## config.mk

```make
export PLATFORM = asap7
export DESIGN_NAME = sipo_register_flat
export DESIGN_NICKNAME = d
export VERILOG_FILES = /design/src/rtl/sipo_register_if.sv /design/src/rtl/sipo_register.sv /design/src/flat_wrapper.sv
export SDC_FILE = /design/constraint.sdc
export NUM_CORES = 1
export LEC_CHECK = 0
export BUFFER_PORTS_ARGS = -buffer_cell BUFx2_ASAP7_75t_R
export CAP_MARGIN = 15
export CELL_PAD_IN_SITES_DETAIL_PLACEMENT = 2
export CELL_PAD_IN_SITES_GLOBAL_PLACEMENT = 2
export CORE_AREA = 1.2 1.2 6.4 6.6
export CORNER = TC
export DETAILED_ROUTE_END_ITERATION = 16
export DIE_AREA = 0 0 7.6 7.8
export GPL_ROUTABILITY_DRIVEN = 0
export GPL_TIMING_DRIVEN = 0
export MAX_ROUTING_LAYER = M5
export PLACE_DENSITY_LB_ADDON = 0.1
export SLEW_MARGIN = 20
export SYNTH_ARGS = -nofsm -noshare
export SYNTH_HDL_FRONTEND = slang
export SYNTH_SLANG_ARGS = --single-unit
```

## constraint.sdc

```tcl
# times in ps, capacitances in fF
create_clock -name clk -period 400 [get_ports clk]
set_clock_uncertainty 10 [all_clocks]
set_input_delay 60 -clock clk [delete_from_list [all_inputs] [get_ports clk]]
set_output_delay 60 -clock clk [all_outputs]
set_load 3 [all_outputs]
```

## src/rtl/sipo_register_if.sv

```systemverilog
// Bus bundle for sipo_register: serial-line inputs plus the valid/ready parallel output side.
// The slave modport is the receiver's view; master is the line driver / consumer view.
interface sipo_register_if #(
   parameter int WIDTH = 4
);
   logic             s_in;
   logic             s_en;
   logic             sof;
   logic [WIDTH-1:0] d_out;
   logic             out_valid;
   logic             out_ready;
   logic             busy;
   logic             frame_err;
   logic             overrun;
   logic             par_err;

   modport slave (
      input  s_in, s_en, sof, out_ready,
      output d_out, out_valid, busy, frame_err, overrun, par_err
   );

   modport master (
      output s_in, s_en, sof, out_ready,
      input  d_out, out_valid, busy, frame_err, overrun, par_err
   );
endinterface

```

## src/rtl/sipo_register.sv

```systemverilog
// Serial-in/parallel-out receiver: framed MSB-first bit stream into a single-entry valid/ready buffer.
// Optional trailing even-parity bit is checked when PARITY_CHECK_EN is defined.
module sipo_register #(
   parameter int WIDTH = 4
) (
   input  logic          clk,
   input  logic          reset,
   sipo_register_if.slave bus
);

   localparam int               CNT_W     = $clog2(WIDTH + 1);
   localparam logic [CNT_W-1:0] LAST_DATA = CNT_W'(WIDTH - 1);

`ifdef PARITY_CHECK_EN
   typedef enum logic [1:0] {S_IDLE = 2'd0, S_SHIFT = 2'd1, S_PAR = 2'd2} state_t;
`else
   typedef enum logic [1:0] {S_IDLE = 2'd0, S_SHIFT = 2'd1} state_t;
`endif

   state_t           r_state;
   state_t           w_state_nxt;
   logic [CNT_W-1:0] r_cnt;
   logic [WIDTH-1:0] r_shreg;
   logic [WIDTH-1:0] r_dout;
   logic             r_out_valid;
   logic             r_frame_err;
   logic             r_overrun;

   logic             w_first;
   logic             w_abort;
   logic             w_shift;
   logic             w_complete;
   logic             w_busy;
   logic             w_accept;
   logic [WIDTH-1:0] w_shreg_nxt;
   logic [WIDTH-1:0] w_word;

   always_ff @(posedge clk or negedge reset) begin
      if (!reset) r_state <= S_IDLE;
      else        r_state <= w_state_nxt;
   end

   always_comb begin
      w_state_nxt = r_state;
      case (r_state)
         S_IDLE: begin
            if (bus.s_en && bus.sof) w_state_nxt = S_SHIFT;
         end
         S_SHIFT: begin
            if (bus.s_en && !bus.sof && (r_cnt == LAST_DATA)) begin
`ifdef PARITY_CHECK_EN
               w_state_nxt = S_PAR;
`else
               w_state_nxt = S_IDLE;
`endif
            end
         end
`ifdef PARITY_CHECK_EN
         S_PAR: begin
            // a sof here restarts the frame just as it does in SHIFT
            if (bus.s_en) w_state_nxt = bus.sof ? S_SHIFT : S_IDLE;
         end
`endif
         default: w_state_nxt = S_IDLE;
      endcase
   end

   always_comb begin
      w_first    = 1'b0;
      w_abort    = 1'b0;
      w_shift    = 1'b0;
      w_complete = 1'b0;
      w_busy     = (r_state != S_IDLE);
      case (r_state)
         S_IDLE: begin
            w_first = bus.s_en && bus.sof;
         end
         S_SHIFT: begin
            w_abort = bus.s_en && bus.sof;
            w_shift = bus.s_en && !bus.sof;
`ifndef PARITY_CHECK_EN
            w_complete = bus.s_en && !bus.sof && (r_cnt == LAST_DATA);
`endif
         end
`ifdef PARITY_CHECK_EN
         S_PAR: begin
            w_abort    = bus.s_en && bus.sof;
            w_complete = bus.s_en && !bus.sof;
         end
`endif
         default: ;
      endcase
   end

   // truncating cast drops the oldest bit; it has already left the frame window
   assign w_shreg_nxt = WIDTH'({r_shreg, bus.s_in});

`ifdef PARITY_CHECK_EN
   logic r_par_err;
   logic w_word_par;
   assign w_word     = r_shreg;
   assign w_word_par = (^r_shreg) ^ bus.s_in;
`else
   assign w_word     = w_shreg_nxt;
`endif

   always_ff @(posedge clk or negedge reset) begin
      if (!reset) begin
         r_shreg     <= '0;
         r_cnt       <= '0;
         r_frame_err <= 1'b0;
      end else begin
         r_frame_err <= w_abort;
         if (w_first || w_abort) begin
            r_shreg <= {{(WIDTH-1){1'b0}}, bus.s_in};
            r_cnt   <= CNT_W'(1);
         end else begin
            if (w_shift)         r_shreg <= w_shreg_nxt;
            if (w_complete)      r_cnt   <= '0;
            else if (w_shift)    r_cnt   <= r_cnt + CNT_W'(1);
         end
      end
   end

   // single-entry buffer: a slot is free when empty or being drained this cycle
   assign w_accept = !r_out_valid || bus.out_ready;

   always_ff @(posedge clk or negedge reset) begin
      if (!reset) begin
         r_dout      <= '0;
         r_out_valid <= 1'b0;
         r_overrun   <= 1'b0;
      end else if (w_complete) begin
         if (w_accept) begin
            r_dout      <= w_word;
            r_out_valid <= 1'b1;
         end else begin
            r_overrun   <= 1'b1;
         end
      end else if (bus.out_ready) begin
         r_out_valid <= 1'b0;
      end
   end

`ifdef PARITY_CHECK_EN
   always_ff @(posedge clk or negedge reset) begin
      if (!reset)                      r_par_err <= 1'b0;
      else if (w_complete && w_accept) r_par_err <= w_word_par;
   end
   assign bus.par_err = r_par_err;
`else
   assign bus.par_err = 1'b0;
`endif

   assign bus.d_out     = r_dout;
   assign bus.out_valid = r_out_valid;
   assign bus.busy      = w_busy;
   assign bus.frame_err = r_frame_err;
   assign bus.overrun   = r_overrun;

endmodule

```

## src/flat_wrapper.sv

```systemverilog
// flat-port wrapper written by rule: the top's interface ports become plain ports
module sipo_register_flat 
#(
   parameter int WIDTH = 4
)
  (clk, reset, bus_s_in, bus_s_en, bus_sof, bus_out_ready, bus_d_out, bus_out_valid, bus_busy, bus_frame_err, bus_overrun, bus_par_err);
  sipo_register_if #(.WIDTH(WIDTH)) bus_i ();
  input  logic clk;
  input  logic reset;
  input wire logic [$bits(bus_i.s_in)-1:0] bus_s_in;
  input wire logic [$bits(bus_i.s_en)-1:0] bus_s_en;
  input wire logic [$bits(bus_i.sof)-1:0] bus_sof;
  input wire logic [$bits(bus_i.out_ready)-1:0] bus_out_ready;
  output wire logic [$bits(bus_i.d_out)-1:0] bus_d_out;
  output wire logic [$bits(bus_i.out_valid)-1:0] bus_out_valid;
  output wire logic [$bits(bus_i.busy)-1:0] bus_busy;
  output wire logic [$bits(bus_i.frame_err)-1:0] bus_frame_err;
  output wire logic [$bits(bus_i.overrun)-1:0] bus_overrun;
  output wire logic [$bits(bus_i.par_err)-1:0] bus_par_err;
  assign bus_i.s_in = bus_s_in;
  assign bus_i.s_en = bus_s_en;
  assign bus_i.sof = bus_sof;
  assign bus_i.out_ready = bus_out_ready;
  assign bus_d_out = bus_i.d_out;
  assign bus_out_valid = bus_i.out_valid;
  assign bus_busy = bus_i.busy;
  assign bus_frame_err = bus_i.frame_err;
  assign bus_overrun = bus_i.overrun;
  assign bus_par_err = bus_i.par_err;
  sipo_register #(.WIDTH(WIDTH)) u_core (.clk(clk), .reset(reset), .bus(bus_i));
endmodule
```

==> impl_summary.txt, run 1 <==
----------------------------------------------------
[Run status]
  Outcome ... finished, final reports clean

[Timing]
  Headroom to the max-slew limit ... 0.801
  Slew at the pin with the worst max-slew slack ... about 64 ps
  Final critical delay including setup and external delays ... roughly 260 ps
  Final slew viol count ... 0
  Total negative slack for setup checks ... 0 ps
  Setup slack after layout ... between 100 and 150 ps
  Portion of the clock cycle consumed by the worst path in the final layout ... 0.640
  Fin Hold WS ... 6.86 ps
  RSZ-0062 raised after global routing ... no
  Final setup violation count ... 0
  Final hold vios ... 0
  Max Clk Rate ... slightly below 4000 MHz

[Setup path]
  Worst setup EP type ... register
  Cell depth of the worst flop-to-flop path ... 6
  Critical path class ... register to register
  R2r endpoint ... u_core.bus.d_out[1]
  Source of the worst register-to-register timing path ... u_core.r_state[0]
  Critical path startpoint ... u_core.r_state[0]
  Critical path startpoint category ... register
  Required time reported for the critical path endpoint ... around 420 ps
  Data arrival time at the worst-slack endpoint ... around 270 ps
  Maximum fanout encountered on the critical timing path ... 8
  R2R Setup Slk ... between 100 and 150 ps

[Synth]
  Area share of the largest cell type after synthesis ... 0.559
  Count of distinct cell types in the synthesized netlist ... 18
  Cell accounting for the most synthesized area ... DFFASRHQNx1_ASAP7_75t_R
  Synthesis-stage register bit count ... 14
  Sequential area share after synthesis ... 0.559
  Mean area per synthesized cell ... about 0.14 um2
  Synth Warn # ... 1
  Netlist Area Pre-Place ... roughly 9.5 um2
  Instance count of the mapped netlist ... 66
  Most area-consuming cells after synthesis ... DFFASRHQNx1_ASAP7_75t_R 56%, INVx1_ASAP7_75t_R 7.4%, OA21x2_ASAP7_75t_R 6.5%

[Final layout]
  Layout Area Growth over Synthesis ... 31.8%
  Nets ... roughly 100
  Storage element area ... approximately 5.3 um2
  Ratio of cells with drive above 1 in the final layout ... 0.302
  Number of antenna repair diodes ... 0
  Count of placed standard cells in the final layout, fillers left out ... roughly 130
  Most frequent standard cell in the layout excluding fill and tap cells ... BUFx2_ASAP7_75t_R
  Fill cell instance count of the final layout ... 192
  Combined area of the multi-input logic cells ... around 3 um2
  Leading cell types in the layout, fill and taps excluded ... 17 x BUFx2_ASAP7_75t_R, 16 x INVx1_ASAP7_75t_R, 14 x DFFASRHQNx1_ASAP7_75t_R, 14 x TIEHIx1_ASAP7_75t_R, 6 x OA21x2_ASAP7_75t_R

[Floorplanning]
  Area of the core region ... 26.3 um2
  Initial Util ... 0.361
  Std-Cell Rows ... 19
  Total die area ... between 50 and 60 um2
  Die Wd ... between 7 and 8 um
  Chip height ... roughly 8 um
  Count of pins on the block boundary ... 15

[Pwr]
  Worst IR Drop VDD ... 3530 uV
  Pwr per Cell Area ... ~12000 nW/um2
  Lkg Pwr ... between 7 and 8 nW

[Routing]
  Remaining routing DRC violations ... 0
  Post-DR wirelength/cell ... between 1 and 1.5 um
  Starting DRT DRC Count ... 20
  Post-route antenna net violation count ... 0
  Vias per inst ... 4.82
  Vias ... between 600 and 700
  Routed WL ... approximately 170 um
  Pre-antenna DRT Iters ... 2

[Global route]
  First-pass GRT wire length ... roughly 300 um
  Global route overflow ... 0
  Pin count of the biggest net entering global routing ... 15
  Total track usage ... 0.0529
  Vias in the first global route ... just under 700

[Clock tree]
  Setup repair bufs after CTS ... 0
  Maximum buffer depth of the clock tree ... 2
  Inserted Clock Buffers ... 3
  Clock latency of the later-clocked register in the worst-skew pair ... ~42 ps
  Clk pin slew, worst setup/hold paths ... ~26 ps
  H-tree level count ... 1
  Root Buffer Master ... BUFx2_ASAP7_75t_R
  TritonCTS clock tree ... done
  Number of resized instances in the post-cts repair step ... 0
  Number of sinks driven by the clock tree ... 14
  Hold_buf cts ... 0

[Placed design]
  Setup Slack @ Placement ... between 100 and 150 ps
  Number of buffer cells added on primary ports ... 13
  Placed wire-length estimate ... ~140 um
  Instance count after placement with tap cells included ... 130

[Run]
  Max cap viols ... 0

[Worst hold path]
  HP Class ... primary input to async pin

----------------------------------------------------
per-layer routing:
layer  up-vias  wire length, um  global-route usage
M1         246                -                   -
M2         361               69              0.0748
M3          26               81              0.0812
M4          13                7              0.0152
M5           0               15              0.0292
M6           0                0                   -
M7           -                0                   -
power by group:
group	switching, W	internal (W)
sequential	0.00000933	0.0000525
combinational	0.0000296	0.0000281
clock	0.0000136	0.0000160
total	0.0000526	0.0000966
cells in the mapped netlist, drive strengths merged:
cell       count
INV           16
DFFASRHQN     14
OA21           6
NAND2          5
AO21           4
NOR2           4
BUF            3
AND2           2
AOI21          2
OAI22          2
OR3            2
AND3           1
AND5           1
OR2            1
OR5            1
TIEHI          1
TIELO          1
worst max-delay path by stage:
stage	cells after the start	to	slack (ps)
final	6	u_core.bus.d_out[1]	144
after global routing	6	u_core.bus.d_out[0]	137
after CTS	6	u_core.bus.d_out[1]	143
after detailed placement	6	u_core.bus.d_out[1]	149
after global placement	6	u_core.bus.d_out[1]	150
after floorplan	6	u_core.bus.d_out[0]	157
sequential cells by signal, summed over array words and instances, names as in the netlist:
register              cells
u_core.bus.out_valid      1
u_core.r_cnt              3
u_core.r_state            1
u_core.bus.overrun        1
u_core.bus.frame_err      1
u_core.bus.d_out          4
u_core.r_shreg            3
logic make-up (layout without fill, tap and decap cells):
logic type,count (synthesis),in the layout,share of synthesized area
buffers and inverters,19,36,0.112
AND/OR/NAND/NOR,17,17,0.163
AO/OA/AOI/OAI,14,14,0.157
flip-flops,14,14,0.559
other,2,15,0.00922
layout make-up:
cell class / instances / share of cell area
tie: 15 / 0.0524
buffer: 3 / 0.0291
clock buffer: 4 / 0.0315
tap: 38 / 0.0886
sequential: 14 / 0.424
inverter: 16 / 0.0559
timing repair buffer: 13 / 0.0758
multi-input combinational: 31 / 0.242
stage by stage:
stage,util,instance area [um2],power (W)
global route,0.475,12.5,0.000156
global placement,0.460,12.1,0.000120
detailed placement,0.460,12.1,0.000121
floorplan,-,10.1,0.000106
finish,0.475,12.5,0.000149
CTS,0.475,12.5,0.000150
worst max-delay path: stages, from the launching register on:
cell and delay, ps:
DFFASRHQNx1_ASAP7_75t_R 63, BUFx6f_ASAP7_75t_R 25, OR3x1_ASAP7_75t_R 30, OR5x1_ASAP7_75t_R 51, BUFx6f_ASAP7_75t_R 24, NAND2x1_ASAP7_75t_R 11
OA21x2_ASAP7_75t_R 23
(Power assumes the default switching activity.)
==> run 2, diff against run 1 <==
--- a/config.mk
+++ b/config.mk
@@ -5,14 +5,15 @@
 export SDC_FILE = /design/constraint.sdc
 export NUM_CORES = 1
 export LEC_CHECK = 0
+export ABC_AREA = 1
 export BUFFER_PORTS_ARGS = -buffer_cell BUFx2_ASAP7_75t_R
 export CAP_MARGIN = 15
 export CELL_PAD_IN_SITES_DETAIL_PLACEMENT = 2
 export CELL_PAD_IN_SITES_GLOBAL_PLACEMENT = 2
-export CORE_AREA = 1.2 1.2 6.4 6.6
+export CORE_AREA = 1.2 1.2 6.8 7
 export CORNER = TC
 export DETAILED_ROUTE_END_ITERATION = 16
-export DIE_AREA = 0 0 7.6 7.8
+export DIE_AREA = 0 0 8 8.2
 export GPL_ROUTABILITY_DRIVEN = 0
 export GPL_TIMING_DRIVEN = 0
 export MAX_ROUTING_LAYER = M5
==> constraint.sdc (replaced) <==
# times in ps, capacitances in fF
create_clock -name clk -period 250 [get_ports clk]
set_clock_uncertainty 10 [all_clocks]
set_input_delay 37.5 -clock clk [delete_from_list [all_inputs] [get_ports clk]]
set_output_delay 37.5 -clock clk [all_outputs]
set_load 3 [all_outputs]
==> impl_summary.txt, run 2 <==
----------------------------------------------------
[Final layout]
  Max reg flops ... 4
  Most frequent standard cell in the layout excluding fill and tap cells ... BUFx2_ASAP7_75t_R
  Fill cell instance count of the final layout ... 206
  Leading cell types in the layout, fill and taps excluded ... 18 x BUFx2_ASAP7_75t_R, 14 x DFFASRHQNx1_ASAP7_75t_R, 14 x TIEHIx1_ASAP7_75t_R, 13 x INVx1_ASAP7_75t_R, 8 x NAND2x1_ASAP7_75t_R
  Combined area of the multi-input logic cells ... around 4.4 um2
  Number of antenna repair diodes ... 0
  Storage element area ... about 5.3 um2
  Nets ... 107
  Ratio of cells with drive above 1 in the final layout ... 0.283
  Utilization of the core after routing ... 0.457
  Layout Area Growth over Synthesis ... 28.0%

[Floorplanning]
  Total die area ... between 60 and 70 um2
  Area of the core region ... 29.7 um2
  Count of pins on the block boundary ... 15
  Std-Cell Rows ... 20
  Die Wd ... about 8 um
  Initial Util ... 0.357
  Chip height ... 8.20 um

[Routing]
  Vias per inst ... 4.64
  Post-route antenna net violation count ... 0
  Post-DR wirelength/cell ... 1.26 um
  Routed length on M3 ... approximately 86 um
  Starting DRT DRC Count ... 9
  Routed WL ... between 150 and 200 um
  Pre-antenna DRT Iters ... 2
  M4 wire length ... roughly 9 um
  Routed length on M2 ... between 60 and 70 um
  Vias ... around 650
  Remaining routing DRC violations ... 0

[Setup path]
  CP Buf/Inv Count ... 2
  Critical path startpoint category ... register
  Data arrival time at the worst-slack endpoint ... approximately 190 ps
  R2R Setup Slk ... roughly 20 ps
  Worst setup EP type ... primary output
  Crit path largest cell delay ... between 90 and 100 ps
  Required time reported for the critical path endpoint ... 203 ps
  Slowest cell on the critical path ... DFFASRHQNx1_ASAP7_75t_R
  Source of the worst register-to-register timing path ... u_core.r_state[0]
  Cell depth of the worst flop-to-flop path ... 4
  Maximum fanout encountered on the critical timing path ... 5
  Family of cells with the greatest summed delay on the critical path ... flip-flops
  R2r endpoint ... u_core.bus.d_out[0]
  Critical path class ... register to primary output
  Cells along the critical path ... INVx5 > BUFx2

[Clock tree]
  Inserted Clock Buffers ... 3
  Clk pin slew, worst setup/hold paths ... 25 ps
  Hold_buf cts ... 1
  H-tree level count ... 1
  TritonCTS clock tree ... done
  Maximum buffer depth of the clock tree ... 2
  Number of resized instances in the post-cts repair step ... 0
  Root Buffer Master ... BUFx2_ASAP7_75t_R
  Clock latency of the later-clocked register in the worst-skew pair ... around 42 ps
  Number of sinks driven by the clock tree ... 14
  Setup repair bufs after CTS ... 0

[Synth]
  Synthesis-stage register bit count ... 14
  Count of distinct cell types in the synthesized netlist ... 21
  Instance count of the mapped netlist ... 69
  Most area-consuming cells after synthesis ... DFFASRHQNx1_ASAP7_75t_R 50%, NAND2x1_ASAP7_75t_R 6.6%, NAND3x1_ASAP7_75t_R 6.0%
  Cell accounting for the most synthesized area ... DFFASRHQNx1_ASAP7_75t_R
  Most frequent cell after synthesis ... DFFASRHQNx1_ASAP7_75t_R
  Area share of the largest cell type after synthesis ... 0.500
  FFs w/ async S/R, synth ... 1.00
  Top cell types by occurrence after synthesis ... 14 x DFFASRHQNx1_ASAP7_75t_R, 13 x INVx1_ASAP7_75t_R, 8 x NAND2x1_ASAP7_75t_R
  Mean area per synthesized cell ... around 0.15 um2
  Sequential area share after synthesis ... 0.500
  Netlist Area Pre-Place ... ~11 um2
  Most used flip-flop cell after synthesis ... DFFASRHQNx1_ASAP7_75t_R
  Synth Warn # ... 1

[Worst hold path]
  HP Class ... primary input to async pin

[Pwr]
  Pwr per Cell Area ... ~17000 nW/um2
  Worst IR Drop VDD ... approximately 7000 uV
  Lkg Pwr ... about 8.0 nW

[Global route]
  Total track usage ... 0.0470
  First-pass GRT wire length ... 301 um
  Pin count of the biggest net entering global routing ... 15
  Vias in the first global route ... ~670
  Global route overflow ... 0

[Timing]
  Slew at the pin with the worst max-slew slack ... between 90 and 100 ps
  Final critical delay including setup and external delays ... ~230 ps
  Headroom to the max-slew limit ... 0.716
  Max Clk Rate ... approximately 4300 MHz
  Final hold vios ... 0
  RSZ-0062 raised after global routing ... no
  Total negative slack for setup checks ... 0 ps
  Final setup violation count ... 0
  Portion of the clock cycle consumed by the worst path in the final layout ... 0.938
  Final slew viol count ... 0

[Run status]
  Outcome ... finished, final reports clean

[Run]
  Max cap viols ... 0

[Placed design]
  Placed wire-length estimate ... 144 um
  Number of buffer cells added on primary ports ... 13

----------------------------------------------------
-- run 2: cell types whose count changed in the layout (fill, tap and decap cells not counted), moves of 2 or more --
cell	previous run	this run
AO22x1_ASAP7_75t_R	0	2
BUFx6f_ASAP7_75t_R	2	0
INVx1_ASAP7_75t_R	16	13
INVx2_ASAP7_75t_R	0	2
NAND2x1_ASAP7_75t_R	5	8
NAND3x1_ASAP7_75t_R	0	4
OA21x2_ASAP7_75t_R	6	0
OAI21x1_ASAP7_75t_R	0	4
OR3x1_ASAP7_75t_R	2	0
-- run 2: stage by stage --
step | instance area (um2) | setup WS, ps | cells | total power, W | hold slack, ps
2_1_floorplan | 11.2 | 34.5 | 82 | 0.000172 | 6.34
3_3_place_gp | 13.3 | 20.1 | 135 | 0.000194 | 36.7
3_5_place_dp | 13.3 | 18.2 | 135 | 0.000195 | 35.7
4_1_cts | 13.6 | 13.6 | 139 | 0.000228 | 0.809
5_1_grt | 13.6 | 8.82 | 139 | 0.000236 | 2.04
6_report | 13.6 | 15.4 | 139 | 0.000225 | 1.64
-- run 2: area by class of cell --
type,count,share of cell area
Timing Repair Buffer,14,0.0751
Buffer,1,0.00536
Tie cell,15,0.0483
Multi-Input combinational cell,36,0.321
Sequential cell,14,0.391
Clock buffer,3,0.0161
Tap cell,40,0.0858
Inverter,16,0.0579
-- run 2: routing by layer --
layer | track usage | up-vias | part of all wire
M2 | 0.0747 | 354 | 0.39
M3 | 0.0721 | 26 | 0.49
M4 | 0.0115 | 12 | 0.051
M5 | 0.0184 | 0 | 0.057
M7 | - | - | 0
M6 | - | 0 | 0
M1 | - | 253 | -
-- run 2: worst register-to-register path, delay by kind of cell, from the launching register on --
kind               cells  stage delay (ps)
and+or+nand+nor        3               91
DFF                    1               97
AOI/OAI and AO/OA      1               16
-- run 2: power by group --
group          internal [W]  switching, W
Sequential        0.0000802     0.0000162
Combinational     0.0000390     0.0000568
Clock             0.0000125     0.0000200
-- run 2: how the worst max path moves through the flow --
| stage | from | to | slack [ps] | cells after the start |
|---|---|---|---|---|
| 5_1_grt | u_core.r_state[0] | bus_busy | 9 | 2 |
| 3_5_place_dp | u_core.r_state[0] | u_core.bus.d_out[0] | 18 | 4 |
| 2_1_floorplan | u_core.r_state[0] | u_core.bus.d_out[0] | 34 | 4 |
| 4_1_cts | u_core.r_state[0] | bus_busy | 14 | 2 |
| 6_report | u_core.r_state[0] | bus_busy | 15 | 2 |
| 3_3_place_gp | u_core.r_state[0] | u_core.bus.d_out[0] | 20 | 4 |
-- run 2: kinds of logic (layout without fill, tap and decap cells) --
logic type / count (synthesis) / in the layout / share of synthesized area
buf+inv: 17 / 34 / 0.0810
simple gates: 22 / 22 / 0.258
xor+xnor: 1 / 1 / 0.0151
compound gates: 13 / 13 / 0.137
flops: 14 / 14 / 0.500
other cells: 2 / 15 / 0.00824
==> run 3, diff against run 2 <==
--- a/config.mk
+++ b/config.mk
@@ -17,7 +17,7 @@
 export GPL_ROUTABILITY_DRIVEN = 0
 export GPL_TIMING_DRIVEN = 0
 export MAX_ROUTING_LAYER = M5
-export PLACE_DENSITY_LB_ADDON = 0.1
+export PLACE_DENSITY = 0.78
 export SLEW_MARGIN = 20
 export SYNTH_ARGS = -nofsm -noshare
 export SYNTH_HDL_FRONTEND = slang
==> impl_summary.txt, run 3 (synthesized netlist as in run 2, its figures left out) <==
----------------------------------------------------
[Final layout]
  Max reg flops ... 4
  Layout Area Growth over Synthesis ... 28.0%
  Combined area of the multi-input logic cells ... between 4 and 5 um2
  Leading cell types in the layout, fill and taps excluded ... 18 x BUFx2_ASAP7_75t_R, 14 x DFFASRHQNx1_ASAP7_75t_R, 14 x TIEHIx1_ASAP7_75t_R, 13 x INVx1_ASAP7_75t_R, 8 x NAND2x1_ASAP7_75t_R
  Fill cell instance count of the final layout ... approximately 220
  Number of antenna repair diodes ... 0
  Nets ... 107
  Storage element area ... between 5 and 6 um2
  Ratio of cells with drive above 1 in the final layout ... 0.283
  Count of placed standard cells in the final layout, fillers left out ... 139
  Most frequent standard cell in the layout excluding fill and tap cells ... BUFx2_ASAP7_75t_R
  Final cell area excluding filler cells ... 13.6 um2

[Placed design]
  Placed wire-length estimate ... between 100 and 150 um
  Number of buffer cells added on primary ports ... 13
  Instance count after placement with tap cells included ... approximately 140
  Placed cell area ... between 10 and 15 um2

[Routing]
  Vias ... around 630
  Routed length on M3 ... 91 um
  Remaining routing DRC violations ... 0
  Pre-antenna DRT Iters ... 2
  Routed length on M2 ... 63 um
  M4 wire length ... approximately 13 um
  Highest layer used for signal routing ... M5
  Vias per inst ... roughly 4.6
  Post-route antenna net violation count ... 0
  Routed WL ... roughly 180 um
  Post-DR wirelength/cell ... about 1.3 um
  Starting DRT DRC Count ... 6

[Clock tree]
  TritonCTS clock tree ... done
  Number of sinks driven by the clock tree ... 14
  Inserted Clock Buffers ... 3
  Hold_buf cts ... 1
  Maximum buffer depth of the clock tree ... 2
  Setup repair bufs after CTS ... 0
  Clk pin slew, worst setup/hold paths ... 25 ps
  H-tree level count ... 1
  Root Buffer Master ... BUFx2_ASAP7_75t_R
  Clock latency of the later-clocked register in the worst-skew pair ... about 42 ps
  Number of resized instances in the post-cts repair step ... 0

[Timing]
  Slew at the pin with the worst max-slew slack ... between 90 and 100 ps
  Max Clk Rate ... around 4300 MHz
  Final setup violation count ... 0
  Final critical delay including setup and external delays ... ~230 ps
  Final slew viol count ... 0
  Headroom to the max-slew limit ... 0.718
  Portion of the clock cycle consumed by the worst path in the final layout ... 0.937
  Total negative slack for setup checks ... 0 ps
  RSZ-0062 raised after global routing ... no
  Final hold vios ... 0

[Worst hold path]
  HP Class ... primary input to async pin

[Floorplanning]
  Initial Util ... 0.357
  Area of the core region ... between 20 and 30 um2
  Die Wd ... about 8 um
  Chip height ... approximately 8.2 um
  Count of pins on the block boundary ... 15
  Total die area ... roughly 66 um2
  Std-Cell Rows ... 20

[Run status]
  Outcome ... finished, final reports clean

[Setup path]
  Data arrival time at the worst-slack endpoint ... 187 ps
  Critical path startpoint category ... register
  Critical path class ... register to primary output
  Worst setup EP type ... primary output
  Maximum fanout encountered on the critical timing path ... 5
  Required time reported for the critical path endpoint ... approximately 200 ps

[Global route]
  Vias in the first global route ... 657
  Global route overflow ... 0
  First-pass GRT wire length ... between 300 and 400 um
  Total track usage ... 0.0477
  Pin count of the biggest net entering global routing ... 15

[Pwr]
  Lkg Pwr ... around 8 nW
  Worst IR Drop VDD ... about 6700 uV
  Pwr per Cell Area ... around 17000 nW/um2

[Run]
  Max cap viols ... 0

----------------------------------------------------
## run 3: routing by layer
metal  vias up  GRT usage
M1         253          -
M2         352     0.0691
M3          23     0.0754
M4           6     0.0157
M5           0     0.0190
M6           0          -
M7           -          -
## run 3: final timing paths
path                                   startpoint                   to  slack, ps  cells past startpoint
worst max-delay path            u_core.r_state[0]             bus_busy         16                      2
worst min-delay path                        reset  u_core.bus.d_out[0]          2                      2
worst max register to register  u_core.r_state[0]  u_core.bus.d_out[0]         23                      4
worst min register to register    u_core.r_cnt[1]      u_core.r_cnt[1]         51                      1
max in group asynchronous                   reset    u_core.r_shreg[2]        209                      2
min in group clk                         bus_s_in  u_core.bus.d_out[0]          8                      3
## run 3: through the flow
step                      utilization  power, W  hold WS (ps)  setup WS [ps]
after floorplan                     -  0.000172          6.34           34.5
after global placement          0.447  0.000194          36.3           21.7
after detailed placement        0.447  0.000196          36.7           20.5
after CTS                       0.457  0.000228          2.20           14.8
after global routing            0.457  0.000236          3.12           9.25
final                           0.457  0.000225          1.68           15.7
## run 3: final cells by class
type	count	share of cell area
Tie cell	15	0.0483
Timing Repair Buffer	14	0.0751
Clock buffer	3	0.0161
Multi-Input combinational cell	36	0.321
Sequential cell	14	0.391
Buffer	1	0.00536
Inverter	16	0.0579
Tap cell	40	0.0858
## run 3: power breakdown
part	internal (W)	switching [W]	leakage (nW)
Clock	0.0000125	0.0000199	0.205
Sequential	0.0000802	0.0000162	2.23
Combinational	0.0000390	0.0000569	5.52
Total	0.000132	0.0000930	7.95
## run 3: worst max-delay path: stages, from the launching register on
cell,delay [ps]
DFFASRHQNx1_ASAP7_75t_R,97
INVx5_ASAP7_75t_R,20
BUFx2_ASAP7_75t_R,27
